Note: the PDK is modified. The flow below ran on ASAP7 with modified .lib files, in which the cells' delays, pin capacitances and power were randomly rescaled. The results are therefore not those of the original ASAP7. The other PDK files (.lef, .gds, wire RC) are unchanged.

## config.mk

```make
export PLATFORM = asap7
export DESIGN_NAME = mux_scan_n
export DESIGN_NICKNAME = d
export VERILOG_FILES = /design/src/rtl/mux_scan_n.sv
export SDC_FILE = /design/constraint.sdc
export NUM_CORES = 1
export LEC_CHECK = 0
export ABC_AREA = 1
export BC_NLDM_LIB_FILES = /design/modified/asap7sc7p5t_AO_RVT_FF_nldm_211120.lib /design/modified/asap7sc7p5t_INVBUF_RVT_FF_nldm_220122.lib /design/modified/asap7sc7p5t_OA_RVT_FF_nldm_211120.lib /design/modified/asap7sc7p5t_SIMPLE_RVT_FF_nldm_211120.lib /design/modified/asap7sc7p5t_SEQ_RVT_FF_nldm_220123.lib
export CAP_MARGIN = 10
export CORE_AREA = 1 1 5.9 6.1
export CORNER = BC
export DETAILED_ROUTE_END_ITERATION = 8
export DIE_AREA = 0 0 6.9 7.1
export DONT_BUFFER_PORTS = 1
export PLACE_DENSITY = 0.75
export REMOVE_ABC_BUFFERS = 1
export SLEW_MARGIN = 20
export SYNTH_ARGS = -nofsm -noshare
export SYNTH_HDL_FRONTEND = slang
export SYNTH_SLANG_ARGS = --single-unit
```

## constraint.sdc

```tcl
# times in ps, capacitances in fF
create_clock -name clk -period 250 [get_ports clk]
set_input_delay 50 -clock clk [delete_from_list [all_inputs] [get_ports clk]]
set_output_delay 50 -clock clk [all_outputs]
set_load 2 [all_outputs]
```

## src/rtl/mux_scan_n.sv

```systemverilog
// N-channel, W-bit registered multiplexer with manual select, auto-scan with programmable
// dwell, hold/freeze control, and valid/wrap status flags.
module mux_scan_n #(
  parameter int unsigned N     = 3,
  parameter int unsigned W     = 4,
  parameter int unsigned DWELL = 4,
  localparam int unsigned AW   = (N > 1) ? $clog2(N) : 1
) (
  input  logic           clk,
  input  logic           rst,
  input  logic [N*W-1:0] x,
  input  logic [AW-1:0]  adr,
  input  logic           mode,
  input  logic           hold,
  output logic [W-1:0]   y,
  output logic [AW-1:0]  ch,
  output logic           y_vld,
  output logic           wrap
);

  localparam int unsigned    CW      = (DWELL > 1) ? $clog2(DWELL) : 1;
  localparam logic [AW-1:0] IdxLast  = AW'(N - 1);
  localparam logic [CW-1:0] CntLast  = CW'(DWELL - 1);
  localparam logic [AW:0]   NumCh    = (AW + 1)'(N);

  typedef enum logic [1:0] {StMan, StScan, StHold} state_e;

  state_e        state_q, state_d;
  logic [AW-1:0] idx_q, idx_d;
  logic [CW-1:0] cnt_q, cnt_d;
  logic          resume_q, resume_d;
  logic [W-1:0]  y_q, y_d;
  logic [AW-1:0] ch_q, ch_d;
  logic          vld_q, vld_d;
  logic          wrap_q, wrap_d;

  logic          last_cnt;
  logic          cont_scan;
  logic          adr_ok;
  logic [AW-1:0] idx_step;
  logic [AW-1:0] sel;
  logic [N-1:0]  onehot;
  logic [W-1:0]  mux_out;

  // Scan continues only from SCAN, or from HOLD when the hold began in a live scan and
  // mode stayed high throughout.
  always_comb begin
    last_cnt  = (cnt_q == CntLast);
    cont_scan = (state_q == StScan) || ((state_q == StHold) && resume_q);
    adr_ok    = ({1'b0, adr} < NumCh);
    idx_step  = idx_q;
    if (last_cnt) begin
      idx_step = (idx_q == IdxLast) ? '0 : idx_q + AW'(1);
    end
    sel = '0;
    if (!mode) begin
      sel = adr;
    end else if (cont_scan) begin
      sel = idx_step;
    end
  end

  // One-hot decode then AND-OR; an out-of-range select matches no channel and yields 0.
  always_comb begin
    onehot  = '0;
    mux_out = '0;
    for (int unsigned k = 0; k < N; k++) begin
      onehot[k] = (sel == AW'(k));
      mux_out   = mux_out | (x[k*W +: W] & {W{onehot[k]}});
    end
  end

  always_comb begin
    state_d  = state_q;
    idx_d    = idx_q;
    cnt_d    = cnt_q;
    resume_d = resume_q;
    y_d      = y_q;
    ch_d     = ch_q;
    vld_d    = 1'b0;
    wrap_d   = 1'b0;
    if (hold) begin
      state_d = StHold;
      if (state_q != StHold) begin
        resume_d = (state_q == StScan) && mode;
      end else if (!mode) begin
        resume_d = 1'b0;
      end
    end else if (!mode) begin
      state_d = StMan;
      y_d     = mux_out;
      ch_d    = adr;
      vld_d   = adr_ok;
    end else if (cont_scan) begin
      state_d = StScan;
      idx_d   = idx_step;
      cnt_d   = last_cnt ? '0 : cnt_q + CW'(1);
      wrap_d  = last_cnt && (idx_q == IdxLast);
      y_d     = mux_out;
      ch_d    = idx_step;
      vld_d   = 1'b1;
    end else begin
      state_d = StScan;
      idx_d   = '0;
      cnt_d   = '0;
      y_d     = mux_out;
      ch_d    = '0;
      vld_d   = 1'b1;
    end
  end

  always_ff @(posedge clk or posedge rst) begin
    if (rst) begin
      state_q  <= StMan;
      idx_q    <= '0;
      cnt_q    <= '0;
      resume_q <= 1'b0;
      y_q      <= '0;
      ch_q     <= '0;
      vld_q    <= 1'b0;
      wrap_q   <= 1'b0;
    end else begin
      state_q  <= state_d;
      idx_q    <= idx_d;
      cnt_q    <= cnt_d;
      resume_q <= resume_d;
      y_q      <= y_d;
      ch_q     <= ch_d;
      vld_q    <= vld_d;
      wrap_q   <= wrap_d;
    end
  end

  assign y     = y_q;
  assign ch    = ch_q;
  assign y_vld = vld_q;
  assign wrap  = wrap_q;

endmodule
```

## asap7_excerpts/config.mk

```make
# Some lines of asap7/config.mk
# The design's config.mk overrides what is set with ?=.
export DONT_USE_CELLS          = *x1p*_ASAP7* *xp*_ASAP7*
export DONT_USE_CELLS          += SDF* ICG*
export MIN_ROUTING_LAYER       ?= M2
export MIN_CLK_ROUTING_LAYER   ?= M4
export MAX_ROUTING_LAYER       ?= M7
```

## asap7_excerpts/tech.lef

```lef
# Some lines of asap7/lef/asap7_tech_1x_201209.lef
LAYER M1
  TYPE ROUTING ;
  DIRECTION VERTICAL ;
  PITCH 0.036 ;
  WIDTH 0.018 ;
END M1
LAYER M2
  TYPE ROUTING ;
  DIRECTION HORIZONTAL ;
  WIDTH 0.018 ;
  PITCH 0.045 0.036 ;
END M2
LAYER M3
  TYPE ROUTING ;
  DIRECTION VERTICAL ;
  PITCH 0.036 ;
  WIDTH 0.018 ;
END M3
LAYER M4
  TYPE ROUTING ;
  DIRECTION HORIZONTAL ;
  PITCH 0.048 ;
  WIDTH 0.024 ;
END M4
LAYER M5
  TYPE ROUTING ;
  DIRECTION VERTICAL ;
  PITCH 0.048 ;
  WIDTH 0.024 ;
END M5
LAYER M6
  TYPE ROUTING ;
  DIRECTION HORIZONTAL ;
  PITCH 0.064 ;
  WIDTH 0.032 ;
END M6
LAYER M7
  TYPE ROUTING ;
  DIRECTION VERTICAL ;
  PITCH 0.064 ;
  WIDTH 0.032 ;
  TYPE ROUTING ;
  DIRECTION VERTICAL ;
END M7
# Some lines of asap7/lef/asap7sc7p5t_28_R_1x_220121a.lef
SITE asap7sc7p5t
  CLASS CORE ;
  SIZE 0.054 BY 0.270 ;
END asap7sc7p5t
```

## asap7_excerpts/setRC.tcl

```tcl
# Some lines of asap7/setRC.tcl
# kohm/um and fF/um, for estimates until the routed wires are extracted.
set_layer_rc -layer M2 -resistance 4.62311E-02 -capacitance 1.84542E-01
set_layer_rc -layer M3 -resistance 3.63251E-02 -capacitance 1.53955E-01
set_layer_rc -layer M4 -resistance 2.03083E-02 -capacitance 1.89434E-01
set_layer_rc -layer M5 -resistance 1.93005E-02 -capacitance 1.71593E-01
set_layer_rc -layer M6 -resistance 1.18619E-02 -capacitance 1.76146E-01
set_layer_rc -layer M7 -resistance 1.25311E-02 -capacitance 1.47030E-01
set_wire_rc -signal -resistance 3.23151E-02 -capacitance 1.73323E-01
set_wire_rc -clock -resistance 5.13971E-02 -capacitance 1.44549E-01
```

## asap7_excerpts/modified/cells.lib

```liberty
/* Modified .lib (not the original ASAP7 values) */
/* Excerpt of the modified library that the flow read. It holds, for a selection of cell families,
   the type with the most instances after synthesis of the first run. It also covers part of the
   worst setup path after layout of the first run. Delay tables are given for some arcs of that
   path, cut to the rows and columns near its slews and loads. The other tables are samples, cut to
   their first index points. All files have the units and conditions of the first. Everything else
   is left out. */
/* /design/modified/asap7sc7p5t_AO_RVT_FF_nldm_211120.lib (modified) */
library (asap7sc7p5t_AO_RVT_FF_nldm_211120) {
  delay_model : table_lookup;
  capacitive_load_unit (1,ff);
  leakage_power_unit : "1pW";
  time_unit : "1ps";
  voltage_unit : "1V";
  nom_voltage : 0.77;
  lu_table_template (delay_template_7x7_x1) {
    variable_1 : input_net_transition;
    variable_2 : total_output_net_capacitance;
  }
  power_lut_template (power_template_7x7_x1) {
    variable_1 : input_transition_time;
    variable_2 : total_output_net_capacitance;
  }
  cell (AOI21x1_ASAP7_75t_R) {
    area : 0.11664;
    leakage_power () {
      value : 63.0182;
    }
    pin (Y) {
      direction : output;
      function : "(!A1 * !B) + (!A2 * !B)";
      timing () {
        related_pin : "A2";
        timing_sense : negative_unate;
        timing_type : combinational;
        cell_fall (delay_template_7x7_x1) {
          index_1 ("20, 40");
          index_2 ("2.88, 5.76");
          values ( \
            "9.84785, 14.2577", \
            "11.8939, 16.8885" \
          );
        }
      }
      internal_power () {
        related_pin : "B";
        when : "(!A1 * !A2)";
        rise_power (power_template_7x7_x1) {
          index_1 ("5, 10");
          index_2 ("0.36, 0.72");
          values ( \
            "0.399504, 0.405386", \
            "0.392781, 0.396044" \
          );
        }
      }
    }
    pin (A1) {
      direction : input;
      capacitance : 1.59933;
    }
    pin (A2) {
      direction : input;
      capacitance : 1.4058;
    }
    pin (B) {
      direction : input;
      capacitance : 1.60169;
    }
  }
}
/* /design/modified/asap7sc7p5t_INVBUF_RVT_FF_nldm_220122.lib (modified) */
library (asap7sc7p5t_INVBUF_RVT_FF_nldm_211120) {
  lu_table_template (delay_template_7x7_x1) {
    variable_1 : input_net_transition;
    variable_2 : total_output_net_capacitance;
  }
  cell (BUFx2_ASAP7_75t_R) {
    area : 0.0729;
    leakage_power () {
      value : 67.8433;
    }
    pin (Y) {
      direction : output;
      function : "A";
      timing () {
        related_pin : "A";
        timing_sense : positive_unate;
        timing_type : combinational;
        cell_rise (delay_template_7x7_x1) {
          index_1 ("5, 10");
          index_2 ("1.44, 2.88");
          values ( \
            "8.21312, 9.69331", \
            "9.2, 10.6764" \
          );
        }
      }
    }
    pin (A) {
      direction : input;
      capacitance : 0.652057;
    }
  }
  cell (INVx1_ASAP7_75t_R) {
    area : 0.04374;
    leakage_power () {
      value : 35.5517;
    }
    pin (Y) {
      direction : output;
      function : "!A";
      timing () {
        related_pin : "A";
        timing_sense : negative_unate;
        timing_type : combinational;
        cell_rise (delay_template_7x7_x1) {
          index_1 ("5, 10");
          index_2 ("0.72, 1.44, 2.88");
          values ( \
            "4.89066, 6.75026, 10.3917", \
            "6.28242, 8.33379, 11.9588" \
          );
        }
      }
    }
    pin (A) {
      direction : input;
      capacitance : 0.711065;
    }
  }
}
/* /design/modified/asap7sc7p5t_OA_RVT_FF_nldm_211120.lib (modified) */
library (asap7sc7p5t_OA_RVT_FF_nldm_211120) {
  lu_table_template (delay_template_7x7_x1) {
    variable_1 : input_net_transition;
    variable_2 : total_output_net_capacitance;
  }
  cell (OAI21x1_ASAP7_75t_R) {
    area : 0.11664;
    leakage_power () {
      value : 73.2597;
    }
    pin (Y) {
      direction : output;
      function : "(!A1 * !A2) + (!B)";
      timing () {
        related_pin : "A1";
        timing_sense : negative_unate;
        timing_type : combinational;
        cell_rise (delay_template_7x7_x1) {
          index_1 ("5, 10");
          index_2 ("0.72, 1.44");
          values ( \
            "5.41311, 6.77343", \
            "6.48196, 7.82093" \
          );
        }
      }
    }
    pin (A1) {
      direction : input;
      capacitance : 1.69772;
    }
    pin (A2) {
      direction : input;
      capacitance : 1.47812;
    }
    pin (B) {
      direction : input;
      capacitance : 1.88908;
    }
  }
}
/* /design/modified/asap7sc7p5t_SIMPLE_RVT_FF_nldm_211120.lib (modified) */
library (asap7sc7p5t_SIMPLE_RVT_FF_nldm_250407) {
  lu_table_template (delay_template_7x7) {
    variable_1 : input_net_transition;
    variable_2 : total_output_net_capacitance;
  }
  power_lut_template (power_template_7x7) {
    variable_1 : input_transition_time;
    variable_2 : total_output_net_capacitance;
  }
  cell (AND3x1_ASAP7_75t_R) {
    area : 0.08748;
    cell_leakage_power : 34.1756;
    leakage_power () {
      value : 34.1756;
    }
    pin (Y) {
      direction : output;
      function : "(A * B * C)";
      timing () {
        related_pin : "A";
        timing_sense : positive_unate;
        timing_type : combinational;
        cell_rise (delay_template_7x7) {
          index_1 ("20, 40, 80, 160");
          index_2 ("0.72, 1.44, 2.88");
          values ( \
            "13.6942, 15.4917, 18.567", \
            "16.0493, 17.8648, 21.0194", \
            "19.3851, 21.2193, 24.3406", \
            "24.0554, 26.0029, 29.1864" \
          );
        }
      }
    }
    pin (A) {
      direction : input;
      capacitance : 0.744787;
    }
    pin (B) {
      direction : input;
      capacitance : 0.69819;
    }
    pin (C) {
      direction : input;
      capacitance : 0.735775;
    }
  }
  cell (NAND2x1_ASAP7_75t_R) {
    area : 0.08748;
    cell_leakage_power : 71.5623;
    leakage_power () {
      value : 71.5623;
    }
    pin (Y) {
      direction : output;
      function : "(!A) + (!B)";
    }
    pin (A) {
      direction : input;
      capacitance : 1.23004;
    }
    pin (B) {
      direction : input;
      capacitance : 1.23183;
    }
  }
  cell (NAND3x2_ASAP7_75t_R) {
    area : 0.2916;
    pin (Y) {
      direction : output;
      function : "(!A) + (!B) + (!C)";
      timing () {
        related_pin : "C";
        timing_sense : negative_unate;
        timing_type : combinational;
        cell_rise (delay_template_7x7) {
          index_1 ("40, 80");
          index_2 ("2.88, 5.76");
          values ( \
            "20.8256, 24.939", \
            "28.4789, 33.7194" \
          );
        }
      }
    }
    pin (A) {
      direction : input;
      capacitance : 3.29585;
    }
    pin (B) {
      direction : input;
      capacitance : 3.21587;
    }
    pin (C) {
      direction : input;
      capacitance : 2.98372;
    }
  }
  cell (NOR2x1_ASAP7_75t_R) {
    area : 0.08748;
    cell_leakage_power : 25.2301;
    leakage_power () {
      value : 25.2301;
    }
    pin (Y) {
      direction : output;
      function : "(!A * !B)";
      timing () {
        related_pin : "A";
        timing_sense : negative_unate;
        timing_type : combinational;
        cell_fall (delay_template_7x7) {
          index_1 ("10, 20");
          index_2 ("1.44, 2.88");
          values ( \
            "7.91298, 10.5803", \
            "10.0507, 13.0006" \
          );
        }
      }
      internal_power () {
        related_pin : "B";
        rise_power (power_template_7x7) {
          index_1 ("5, 10, 20");
          index_2 ("0.72, 1.44");
          values ( \
            "0.716816, 0.733381", \
            "0.698398, 0.712136", \
            "0.695143, 0.702114" \
          );
        }
      }
    }
    pin (A) {
      direction : input;
      capacitance : 1.56879;
    }
    pin (B) {
      direction : input;
      capacitance : 1.59003;
    }
  }
  cell (TIEHIx1_ASAP7_75t_R) {
    area : 0.04374;
    cell_leakage_power : 0.717822;
    leakage_power () {
      value : 0.717822;
    }
    pin (H) {
      direction : output;
      function : "1";
    }
  }
}
/* /design/modified/asap7sc7p5t_SEQ_RVT_FF_nldm_220123.lib (modified) */
library (asap7sc7p5t_SEQ_RVT_FF_nldm_220123) {
  lu_table_template (delay_template_7x7) {
    variable_1 : input_net_transition;
    variable_2 : total_output_net_capacitance;
  }
  power_lut_template (passive_power_template_7x1) {
    variable_1 : input_transition_time;
  }
  cell (DFFASRHQNx1_ASAP7_75t_R) {
    area : 0.37908;
    leakage_power () {
      value : 160.164;
    }
    pin (QN) {
      direction : output;
      function : "IQN";
      timing () {
        related_pin : "CLK";
        timing_sense : non_unate;
        timing_type : rising_edge;
        cell_fall (delay_template_7x7) {
          index_1 ("5, 10, 20");
          index_2 ("2.88, 5.76, 11.52, 23.04");
          values ( \
            "50.9647, 61.465, 78.399, 108.628", \
            "52.641, 63.1381, 80.0715, 110.274", \
            "55.698, 66.1957, 83.1261, 113.323" \
          );
        }
      }
    }
    pin (CLK) {
      direction : input;
      capacitance : 0.52831;
      internal_power () {
        when : "(!D * !RESETN * !SETN * !QN)";
        rise_power (passive_power_template_7x1) {
          index_1 ("5, 10, 20");
          values ( \
            "0.57534, 0.567015, 0.558952" \
          );
        }
      }
    }
    pin (D) {
      direction : input;
      capacitance : 0.6546;
    }
    pin (RESETN) {
      direction : input;
      capacitance : 0.843054;
    }
    pin (SETN) {
      direction : input;
      capacitance : 1.22268;
    }
    ff (IQN,IQNN) {
      clear : "!SETN";
      clocked_on : "CLK";
      next_state : "!D";
      preset : "!RESETN";
    }
  }
}
```

(results with the modified .lib)
Cells and area after synthesis of the first run, for the excerpt's cell types.
Instances and area: INVx1 (count 17, area of all instances 0.744 um^2); DFFASRHQNx1 (count 15, area of all instances 5.686 um^2); AOI21x1 (count 11, area of all instances 1.283 um^2); NOR2x1 (count 11, area of all instances 0.962 um^2); AND3x1 (count 10, area of all instances 0.875 um^2); OAI21x1 (count 4, area of all instances 0.467 um^2); NAND2x1 (count 3, area of all instances 0.262 um^2); NAND3x2 (count 1, area of all instances 0.292 um^2); BUFx2 (count 1, area of all instances 0.073 um^2); TIEHIx1 (count 1, area of all instances 0.044 um^2); other types (10) (count 28, area of all instances 2.697 um^2); all cells (count 102, area of all instances 13.384 um^2).

Slew, load and delay along the final worst setup path of the first run. Extracted parasitics: loads include the wires, and delays are computed at the effective capacitance, not at the whole load.

Kind: reg-to-reg. Launch clock arrival: 20.1 ps.

Arc by arc: DFFASRHQNx1 (pins CLK -> QN, edge in and out rise -> fall, input wire delay 0.0 ps, input slew 12.9 ps, fanout 3, load capacitance 6.99 fF, arc delay 67.4 ps, output arrival 87.5 ps); NAND3x2 (pins C -> Y, edge in and out fall -> rise, input wire delay 0.7 ps, input slew 52.4 ps, fanout 3, load capacitance 3.94 fF, arc delay 24.7 ps, output arrival 113.0 ps); AOI21x1 (pins A2 -> Y, edge in and out rise -> fall, input wire delay 0.4 ps, input slew 26.3 ps, fanout 4, load capacitance 4.38 fF, arc delay 12.7 ps, output arrival 126.0 ps); AOI21x1 (pins A2 -> Y, edge in and out fall -> rise, input wire delay 0.5 ps, input slew 19.6 ps, fanout 10, load capacitance 11.34 fF, arc delay 27.4 ps, output arrival 153.9 ps); AND3x1 (pins A -> Y, edge in and out rise -> rise, input wire delay 1.8 ps, input slew 54.6 ps, fanout 1, load capacitance 1.55 fF, arc delay 19.3 ps, output arrival 175.0 ps); NOR2x1 (pins A -> Y, edge in and out rise -> fall, input wire delay 0.1 ps, input slew 10.2 ps, fanout 1, load capacitance 1.54 fF, arc delay 8.1 ps, output arrival 183.2 ps); AOI21x1 (pins A2 -> Y, edge in and out fall -> rise, input wire delay 0.2 ps, input slew 9.6 ps, fanout 1, load capacitance 0.74 fF, arc delay 6.5 ps, output arrival 189.8 ps).

Arrival time: 189.9 ps. Required time: 256.4 ps. Path slack: 66.5 ps.

(results with the modified .lib)
==> results of run 1 <==
report_power, final:
group          internal (uW)  switching (uW)  total [uW]
registers                144            14.9         159
clock network           28.0            30.0        58.0
logic                   32.0            47.6        79.6
worst reg2reg max path: stages, from the launching register on:
cell and delay, ps:
DFFASRHQNx1 67, NAND3x2 25, AOI21x1 13, AOI21x1 28
AND3x1 21, NOR2x1 8, AOI21x1 7
Yosys cell counts:
cell type / number / area share, %
OAI21x1: 4 / 3.5
INVx4: 1 / 0.65
NOR2x2: 3 / 3.3
NAND2x1: 3 / 2.0
OA21x2: 3 / 2.3
AOI22x1: 1 / 1.1
AO32x1: 2 / 1.7
AND4x1: 1 / 0.76
AO21x1: 6 / 3.9
NAND3x2: 1 / 2.2
AOI21x1: 11 / 9.6
AND3x1: 10 / 6.5
DFFASRHQNx1: 15 / 42
INVx5: 1 / 0.76
NOR2x1: 11 / 7.2
INVx1: 17 / 5.6
BUFx2: 1 / 0.54
INVx2: 4 / 1.7
TIEHIx1: 1 / 0.33
AND2x2: 6 / 3.9
worst max-delay path by stage:
stage / start / to / slack [ps] / cells past startpoint
floorplan: state_q[0] / y[0] / 77 / 6
global placement: state_q[0] / y[2] / 73 / 6
detailed placement: state_q[0] / y[3] / 70 / 6
CTS: state_q[0] / y[3] / 68 / 6
global route: state_q[0] / y[1] / 61 / 6
finish: state_q[0] / y[1] / 67 / 6
flip-flops by register name, summed over array words and instances, names as in the netlist:
register	flops
resume_q	1
y_vld	1
wrap	1
ch	2
cnt_q	2
idx_q	2
y	4
state_q	2
cells by family (layout without fill, tap and decap cells):
logic type | Yosys count | in the layout
other | 1 | 15
flip-flops | 15 | 15
AO/OA/AOI/OAI | 27 | 27
buffers and inverters | 24 | 27
AND/OR/NAND/NOR | 35 | 35
metrics by stage:
stage / hold slack, ps / std cells / setup WS [ps] / area, um^2
finish: 16.7 / 155 / 66.5 / 15.3
global route: 14.6 / 155 / 61.3 / 15.3
CTS: 16.2 / 155 / 68.0 / 15.3
detailed placement: 39.9 / 151 / 70.0 / 15.0
global placement: 39.9 / 151 / 72.7 / 15.0
floorplan: 39.1 / 115 / 76.9 / 13.9
layer usage:
metal / up-vias / share of wire, % / global-route usage (%)
M7: - / 0 / 0
M6: 0 / 0 / 0
M5: 0 / 9.5 / 4.74
M4: 24 / 9.9 / 2.50
M3: 49 / 46 / 10.8
M2: 472 / 33 / 11.7
M1: 343 / - / -
area by class of cell:
| cell class | count | area, um^2 |
|---|---|---|
| Fill cell | 132 | 8.35 |
| Clock buffer | 4 | 0.292 |
| Multi-Input combinational cell | 62 | 6.42 |
| Sequential cell | 15 | 5.69 |
| Tap cell | 36 | 1.05 |
| Tie cell | 15 | 0.656 |
| Inverter | 23 | 1.17 |
==> flow_summary_export.csv, run 1 <==
group,metric,value,unit
worst_setup_path,crit_chain,"NAND3x2, AOI21x1, AOI21x1, AND3x1, NOR2x1, AOI21x1",
clock_network,cts_setup_buffers,0,
timing,setup_viol,0,
synth,synthAdderAreaFrac,0,%
floorplanning,row_count,18,
worst_setup_path,crit_fanout,10,
timing,tightest_slew,90.4,ps
worst_setup_path,reg2reg_to,"y[1]",
floorplanning,fp.dieArea,49.0,um^2
clock_network,clkLatencyLatePin,20,ps
worst_setup_path,slowest_delay,67,ps
global_route,grt_pass1_vias,835,
clock_network,root_buffer,"BUFx2",
global_route,track_usage,5.96,%
worst_setup_path,cp_slowest_cell,"DFFASRHQNx1",
synth,synth_compound_area_share,22.1,%
timing,grt_setup_unrepaired,"no",
timing,finClkSkew,1.34,ps
drt,antenna_left,0,
worst_setup_path,path_delay_family,"flip-flops",
synth,synth_xor_area_share,0,%
min_path,hp-class,"input pin to register",
placement,gp_congestion,0.509,
worst_setup_path,crit_top_cell,"AOI21x1",
clock_network,ctsHoldBuffers,0,
finish,final_core_util,64.6,%
timing,max_freq,5450,MHz
status,status,"finished, final reports clean",
power_and_ir_drop,p_leak,0.00510,uW
worst_setup_path,critical_path.endpoint_type,"register",
worst_setup_path,start_kind,"register",
synth,ys_seq_area_share,42.5,%
clock_network,tritoncts,"done",
floorplanning,die_y,7.10,um
worst_setup_path,critical_path_class,"register to register",
min_path,hold_path_depth,0,
clock_network,htree_num_levels,1,
clock_network,clk_path_buf_depth,2,
clock_network,clkSinkCount,15,
min_path,min_to,"state_q[1]",
drt,wl_m2,74,um
drt,firstDrtPassIters,2,
synth,synth_cells,102,
clock_network,numCtsBuffers,3,
synth,avgSynthCellArea,0.131,um^2
floorplanning,ios,26,
clock_network,clkTransAtPathRegs,13,ps
timing,setup_tns,0,ps
worst_setup_path,critical_path_buf_inv_count,0,
finish,layout_common_cells,"INVx1, DFFASRHQNx1, TIEHIx1, NOR2x1, AOI21x1",
clock_network,cts_resized,0,
timing,period_share,73.4,%
drt,vias,888,
floorplanning,start_util,56.7,%
power_and_ir_drop,p_per_area,19400,mW/mm^2
global_route,overflow,0,
placement,portBuffers,0,
drt,drtIter0Drc,11,
floorplanning,fp.dieW,6.90,um
finish,drive_gt1_share,19.3,%
drt,post_drt_wl_per_cell,1.43,um
floorplanning,core_area,23.6,um^2
min_path,hold_start,"hold",
global_route,grt_pass1_wl,364,um
worst_setup_path,critPathRequiredTime,256,ps
timing,maxSlewViolCount,0,
power_and_ir_drop,peakVddDrop,0.00942,V
drt,drt_wl_total,222,um
worst_setup_path,reg2reg_from,"state_q[0]",
finish,fin_nets,138,
synth,synth_simple_gate_area_share,25.8,%
drt,drc,0,
synth,yosysWarnings,1,
drt,m4_length,22,um
finish,syn_to_final_growth,14.1,%
worst_setup_path,regToRegSetupSlack,67,ps
global_route,grt_max_degree,16,
placement,dp_hpwl,181,um
finish,final_common_cell,"INVx1",
worst_setup_path,reg2regPathDepth,6,
synth,ys_seq_elements,15,
power_and_ir_drop,finalPower,297,uW
finish,diodes,0,
synth,synthesis.area,13.4,um^2
timing,hold_violations,0,
timing,min_period,183,ps
job,drv_cap,0,
synth,synth_comb_area_leader,"simple AND/OR/NAND/NOR gates",
drt,viasPerCell,5.73,
worst_setup_path,worstPathArrival,190,ps
drt,routed-wl-m3,103,um
timing,relSlewSlack,71.8,%
synth,yosysUniqueCellTypes,20,
No activity file was read; power rests on OpenSTA's default activity.
==> run 2: changes to the inputs <==
--- a/config.mk
+++ b/config.mk
@@ -8,12 +8,12 @@
 export ABC_AREA = 1
 export BC_NLDM_LIB_FILES = /design/modified/asap7sc7p5t_AO_RVT_FF_nldm_211120.lib /design/modified/asap7sc7p5t_INVBUF_RVT_FF_nldm_220122.lib /design/modified/asap7sc7p5t_OA_RVT_FF_nldm_211120.lib /design/modified/asap7sc7p5t_SIMPLE_RVT_FF_nldm_211120.lib /design/modified/asap7sc7p5t_SEQ_RVT_FF_nldm_220123.lib
 export CAP_MARGIN = 10
-export CORE_AREA = 1 1 5.9 6.1
+export CORE_AREA = 1 1 5.2 7.4
 export CORNER = BC
 export DETAILED_ROUTE_END_ITERATION = 8
-export DIE_AREA = 0 0 6.9 7.1
+export DIE_AREA = 0 0 6.2 8.4
 export DONT_BUFFER_PORTS = 1
-export PLACE_DENSITY = 0.75
+export PLACE_DENSITY = 0.73
 export REMOVE_ABC_BUFFERS = 1
 export SLEW_MARGIN = 20
 export SYNTH_ARGS = -nofsm -noshare
==> constraint.sdc (replaced) <==
# times in ps, capacitances in fF
create_clock -name clk -period 151 [get_ports clk]
set_input_delay 30.2 -clock clk [delete_from_list [all_inputs] [get_ports clk]]
set_output_delay 30.2 -clock clk [all_outputs]
set_load 2 [all_outputs]
(results with the modified .lib)
==> flow_summary_export.csv, run 2 (same netlist as run 1, synthesis figures left out) <==
group,metric,value,unit
status,status,"complete, but fails checks",
status,violations,"negative setup slack",
power_and_ir_drop,clock_power_share,17.6,%
drt,vias,979,
global_route,grt_pass1_wl,405,um
job,drv_cap,0,
finish,syn_to_final_growth,31.3,%
timing,grt_setup_unrepaired,"yes",
floorplanning,row_count,23,
drt,drtIter0Drc,4,
power_and_ir_drop,sequentialPowerShare,45.2,%
worst_setup_path,crit_fanout,6,
clock_network,clkTransAtPathRegs,14,ps
clock_network,htree_num_levels,1,
power_and_ir_drop,peakVddDrop,0.00904,V
timing,holdWs,3.24,ps
power_and_ir_drop,pwr-share-comb,37.2,%
timing,finClkSkew,1.73,ps
worst_setup_path,critical_path.endpoint_type,"register",
drt,viasPerCell,5.26,
floorplanning,start_util,51.8,%
finish,layout_common_cells,"INVx1, BUFx3, DFFASRHQNx1, TIEHIx1",
drt,m4_length,29,um
finish,largest_reg_flops,4,
global_route,grt_pass1_vias,963,
clock_network,tritoncts,"done",
clock_network,clkLatencyLatePin,20,ps
timing,max_freq,6590,MHz
placement,dp_hpwl,204,um
placement,gp_congestion,0.531,
finish,diodes,0,
clock_network,root_buffer,"BUFx2",
drt,antenna_left,0,
power_and_ir_drop,p_per_area,31200,mW/mm^2
power_and_ir_drop,p_switching,164,uW
clock_network,numCtsBuffers,3,
timing,hold_violations,0,
timing,period_share,101,%
power_and_ir_drop,p_int,384,uW
drt,routed-wl-m3,134,um
worst_setup_path,critical_path_class,"register to register",
drt,wl_m2,77,um
drt,drt_wl_total,250,um
drt,drc,0,
worst_setup_path,worstPathArrival,159,ps
worst_setup_path,critPathRequiredTime,158,ps
drt,firstDrtPassIters,4,
global_route,track_usage,6.33,%
drt,post_drt_wl_per_cell,1.34,um
worst_setup_path,start_kind,"register",
finish,drive_gt1_share,31.4,%
power_and_ir_drop,swShare,30.0,%
power_and_ir_drop,p_leak,0.00705,uW
finish,fin_nets,159,
floorplanning,ios,26,
timing,min_period,152,ps
floorplanning,die_y,8.40,um
timing,tightest_slew,95.2,ps
clock_network,clkSinkCount,15,
global_route,overflow,0,
timing,setup_ws,-0.857,ps
global_route,grt_max_degree,16,
finish,final_core_util,68.0,%
clock_network,clk_path_buf_depth,2,
timing,setup_viol,4,
timing,maxSlewViolCount,0,
min_path,hp-class,"input pin to register",
floorplanning,fp.dieW,6.20,um
timing,relSlewSlack,70.2,%
floorplanning,core_area,25.8,um^2
floorplanning,fp.dieArea,52.1,um^2
placement,portBuffers,0,
==> run 2: cell types whose count changed in the layout (fill, tap and decap cells not counted), sizes merged <==
cell / delta
BUF: +21
==> run 2: stage by stage <==
stage,instances,cell area [um^2],setup TNS (ps),total power [uW],setup slack [ps]
finish,186,17.6,-2.48,548,-0.857
global route,186,17.6,-20.6,558,-5.54
CTS,184,17.4,-3.36,546,-1.46
detailed placement,175,16.6,-3.54,438,-1.72
global placement,175,16.6,-0.00293,436,-0.00293
floorplan,115,13.9,-88.6,391,-22.1
==> run 2: final timing paths <==
path / startpoint / endpoint / slack, ps / cells after the start
worst max-delay path: resume_q / y[3] / -0.9 / 7
worst min-delay path: hold / resume_q / 3 / 1
worst max register to register: resume_q / y[3] / -0.9 / 7
worst min register to register: y[2] / y[2] / 46 / 2
max in group asynchronous: rst / resume_q / 119 / 1
min in group asynchronous: rst / ch[0] / 14 / 1
==> run 2: area by class of cell <==
cell class                      instances  area [um^2]
Inverter                               23         1.18
Sequential cell                        15         5.69
Tie cell                               15        0.656
Multi-Input combinational cell         62         6.42
Timing Repair Buffer                   21         2.00
Tap cell                               46         1.34
Fill cell                             156         8.25
Clock buffer                            4        0.292
==> run 2: layer usage <==
| metal | track usage, % | part of all wire (%) |
|---|---|---|
| M2 | 11.4 | 31 |
| M3 | 14.0 | 54 |
| M4 | 3.43 | 12 |
| M5 | 1.83 | 3.6 |
| M6 | 0 | 0 |
| M7 | 0 | 0 |
==> run 2: timing repair <==
item                                   CTS  global route
setup endpoints to repair                4             4
pin swaps                               15            12
hold buffers                             1             0
gates resized for setup                  1             0
endpoints found under the hold margin    1             0
setup buffers                            4             2
==> run 2: critical path: stages, from the launching register on <==
cell and delay [ps]:
DFFASRHQNx1 51, INVx2 14, AND3x1 16, OAI21x1 8
OAI21x1 18, AND3x1 17, NOR2x1 8, AOI21x1 6
==> run 2: power groups by stage <==
stage | logic (uW) | registers, uW | clock network (uW)
after floorplan | 124 | 267 | 0
after global placement | 184 | 252 | 0
after detailed placement | 186 | 252 | 0
after CTS | 202 | 248 | 95.9
after global routing | 210 | 249 | 98.7
final | 204 | 248 | 96.2
==> run 3: changes to the inputs <==
--- a/config.mk
+++ b/config.mk
@@ -13,6 +13,8 @@
 export DETAILED_ROUTE_END_ITERATION = 8
 export DIE_AREA = 0 0 6.2 8.4
 export DONT_BUFFER_PORTS = 1
+export GPL_TIMING_DRIVEN = 0
+export HOLD_SLACK_MARGIN = 12.0
 export PLACE_DENSITY = 0.73
 export REMOVE_ABC_BUFFERS = 1
 export SLEW_MARGIN = 20
(results with the modified .lib)
==> flow_summary_export.csv, run 3 (same netlist as run 1, synthesis figures left out) <==
group,metric,value,unit
status,status,"complete, but fails checks",
status,violations,"negative setup slack",
clock_network,clkLatencyLatePin,21,ps
placement,placedCellCount,161,
timing,period_share,106,%
floorplanning,die_y,8.40,um
placement,gp_congestion,0.519,
floorplanning,ios,26,
timing,max_freq,6260,MHz
finish,syn_to_final_growth,35.6,%
finish,largest_reg_flops,4,
timing,finClkSkew,2.00,ps
floorplanning,start_util,51.8,%
worst_setup_path,path_delay_family,"flip-flops",
worst_setup_path,start_kind,"register",
power_and_ir_drop,clock_power_share,24.0,%
clock_network,root_buffer,"BUFx2",
power_and_ir_drop,peakVddDrop,0.0116,V
timing,tightest_slew,90.1,ps
drt,drc,0,
power_and_ir_drop,pwr-share-comb,35.2,%
power_and_ir_drop,p_leak,0.00733,uW
global_route,grt_pass1_wl,406,um
worst_setup_path,critical_path_class,"register to register",
finish,diodes,0,
clock_network,clk_path_buf_depth,2,
clock_network,tritoncts,"done",
timing,hold_violations,0,
worst_setup_path,crit_fanout,6,
power_and_ir_drop,p_int,436,uW
placement,dp_hpwl,180,um
drt,drt_wl_total,264,um
timing,min_period,160,ps
finish,nFillCells,146,
drt,vias,1005,
finish,fin_nets,164,
worst_setup_path,critPathRequiredTime,158,ps
worst_setup_path,crit_chain,"INVx5, NOR2x2, BUFx3, OAI21x1, OAI21x1, AND3x1, NOR2x1, AOI21x1",
global_route,overflow,0,
power_and_ir_drop,p_switching,173,uW
finish,layout_common_cells,"BUFx3, INVx1, DFFASRHQNx1, TIEHIx1",
floorplanning,core_area,25.8,um^2
clock_network,clkSinkCount,15,
worst_setup_path,slowest_delay,55,ps
drt,m4_length,26,um
drt,antenna_left,0,
placement,portBuffers,0,
global_route,track_usage,6.45,%
worst_setup_path,cp_slowest_cell,"DFFASRHQNx1",
clock_network,numCtsBuffers,3,
timing,grt_setup_unrepaired,"yes",
finish,final_common_cell,"BUFx3",
floorplanning,fp.dieW,6.20,um
floorplanning,row_count,23,
timing,holdWs,13.0,ps
drt,firstDrtPassIters,2,
clock_network,htree_num_levels,1,
timing,relSlewSlack,71.8,%
drt,drtIter0Drc,2,
power_and_ir_drop,swShare,28.5,%
min_path,hp-class,"input pin to register",
finish,drive_gt1_share,34.5,%
finish,multi_input_area,6.53,um^2
worst_setup_path,critical_path_buf_inv_count,2,
drt,viasPerCell,5.26,
worst_setup_path,critical_path.endpoint_type,"register",
worst_setup_path,crit_top_cell,"OAI21x1",
drt,routed-wl-m3,147,um
finish,fin_cells,191,
timing,setup_ws,-8.76,ps
timing,setup_viol,4,
global_route,grt_pass1_vias,988,
power_and_ir_drop,sequentialPowerShare,40.7,%
clock_network,clkTransAtPathRegs,15,ps
floorplanning,fp.dieArea,52.1,um^2
timing,maxSlewViolCount,0,
global_route,grt_max_degree,16,
finish,seq_area,5.69,um^2
job,drv_cap,0,
drt,wl_m2,79,um
drt,post_drt_wl_per_cell,1.38,um
power_and_ir_drop,p_per_area,33600,mW/mm^2
worst_setup_path,worstPathArrival,167,ps
## run 3: cell count changes in the layout (fill, tap and decap cells not counted), sizes merged
| cell | previous run | this run |
|---|---|---|
| BUF | 25 | 30 |
## run 3: area by class of cell
cell class	count	area share, %
tie cells	15	3.61
repair buffers	26	12.7
well taps	46	7.39
inverters	23	6.51
multi-input cells	62	36.0
clock buffers	4	2.49
flip-flops and latches	15	31.3
## run 3: repair_timing
item                                    in CTS  in global routing
endpoints found under the setup margin       6                  6
resized for setup                            3                  0
hold endpoints to repair                     8                  0
gates cloned                                 1                  0
pin swaps                                    7                 11
hold buffers                                 6                  0
setup buffers                               13                  6
## run 3: power by group through the flow
| stage | logic [uW] | clock network (uW) | registers [uW] |
|---|---|---|---|
| after floorplan | 124 | 0 | 267 |
| after global placement | 130 | 0 | 268 |
| after detailed placement | 131 | 0 | 269 |
| after CTS | 190 | 146 | 248 |
| after global routing | 220 | 149 | 249 |
| final | 215 | 146 | 248 |
## run 3: routing by layer
metal / vias up / global-route usage, % / part of all wire, %
M1: 395 / - / -
M2: 535 / 10.2 / 30
M3: 61 / 15.2 / 56
M4: 14 / 3.18 / 9.8
M5: 0 / 2.50 / 3.8
M6: 0 / 0 / 0
M7: - / 0 / 0
## run 3: final timing paths
path / from / endpoint / slack, ps / depth (start not counted)
max: state_q[1] / y[2] / -9 / 8
min: adr[0] / y_vld / 13 / 2
max reg2reg: state_q[1] / y[2] / -9 / 8
min reg2reg: y[2] / y[2] / 45 / 2
max in group asynchronous: rst / idx_q[1] / 122 / 1
min in group asynchronous: rst / ch[0] / 13 / 1
## run 3: through the flow
step / total power [uW] / util (%) / setup TNS (ps) / cell area, um^2 / setup slack (ps)
after floorplan: 391 / - / -88.6 / 13.9 / -22.1
after global placement: 398 / 59.1 / -122 / 15.3 / -29.3
after detailed placement: 400 / 59.1 / -123 / 15.3 / -29.4
after CTS: 584 / 68.0 / -25.4 / 17.6 / -6.55
after global routing: 618 / 70.3 / -45.4 / 18.2 / -11.9
final: 609 / 70.3 / -30.5 / 18.2 / -8.76
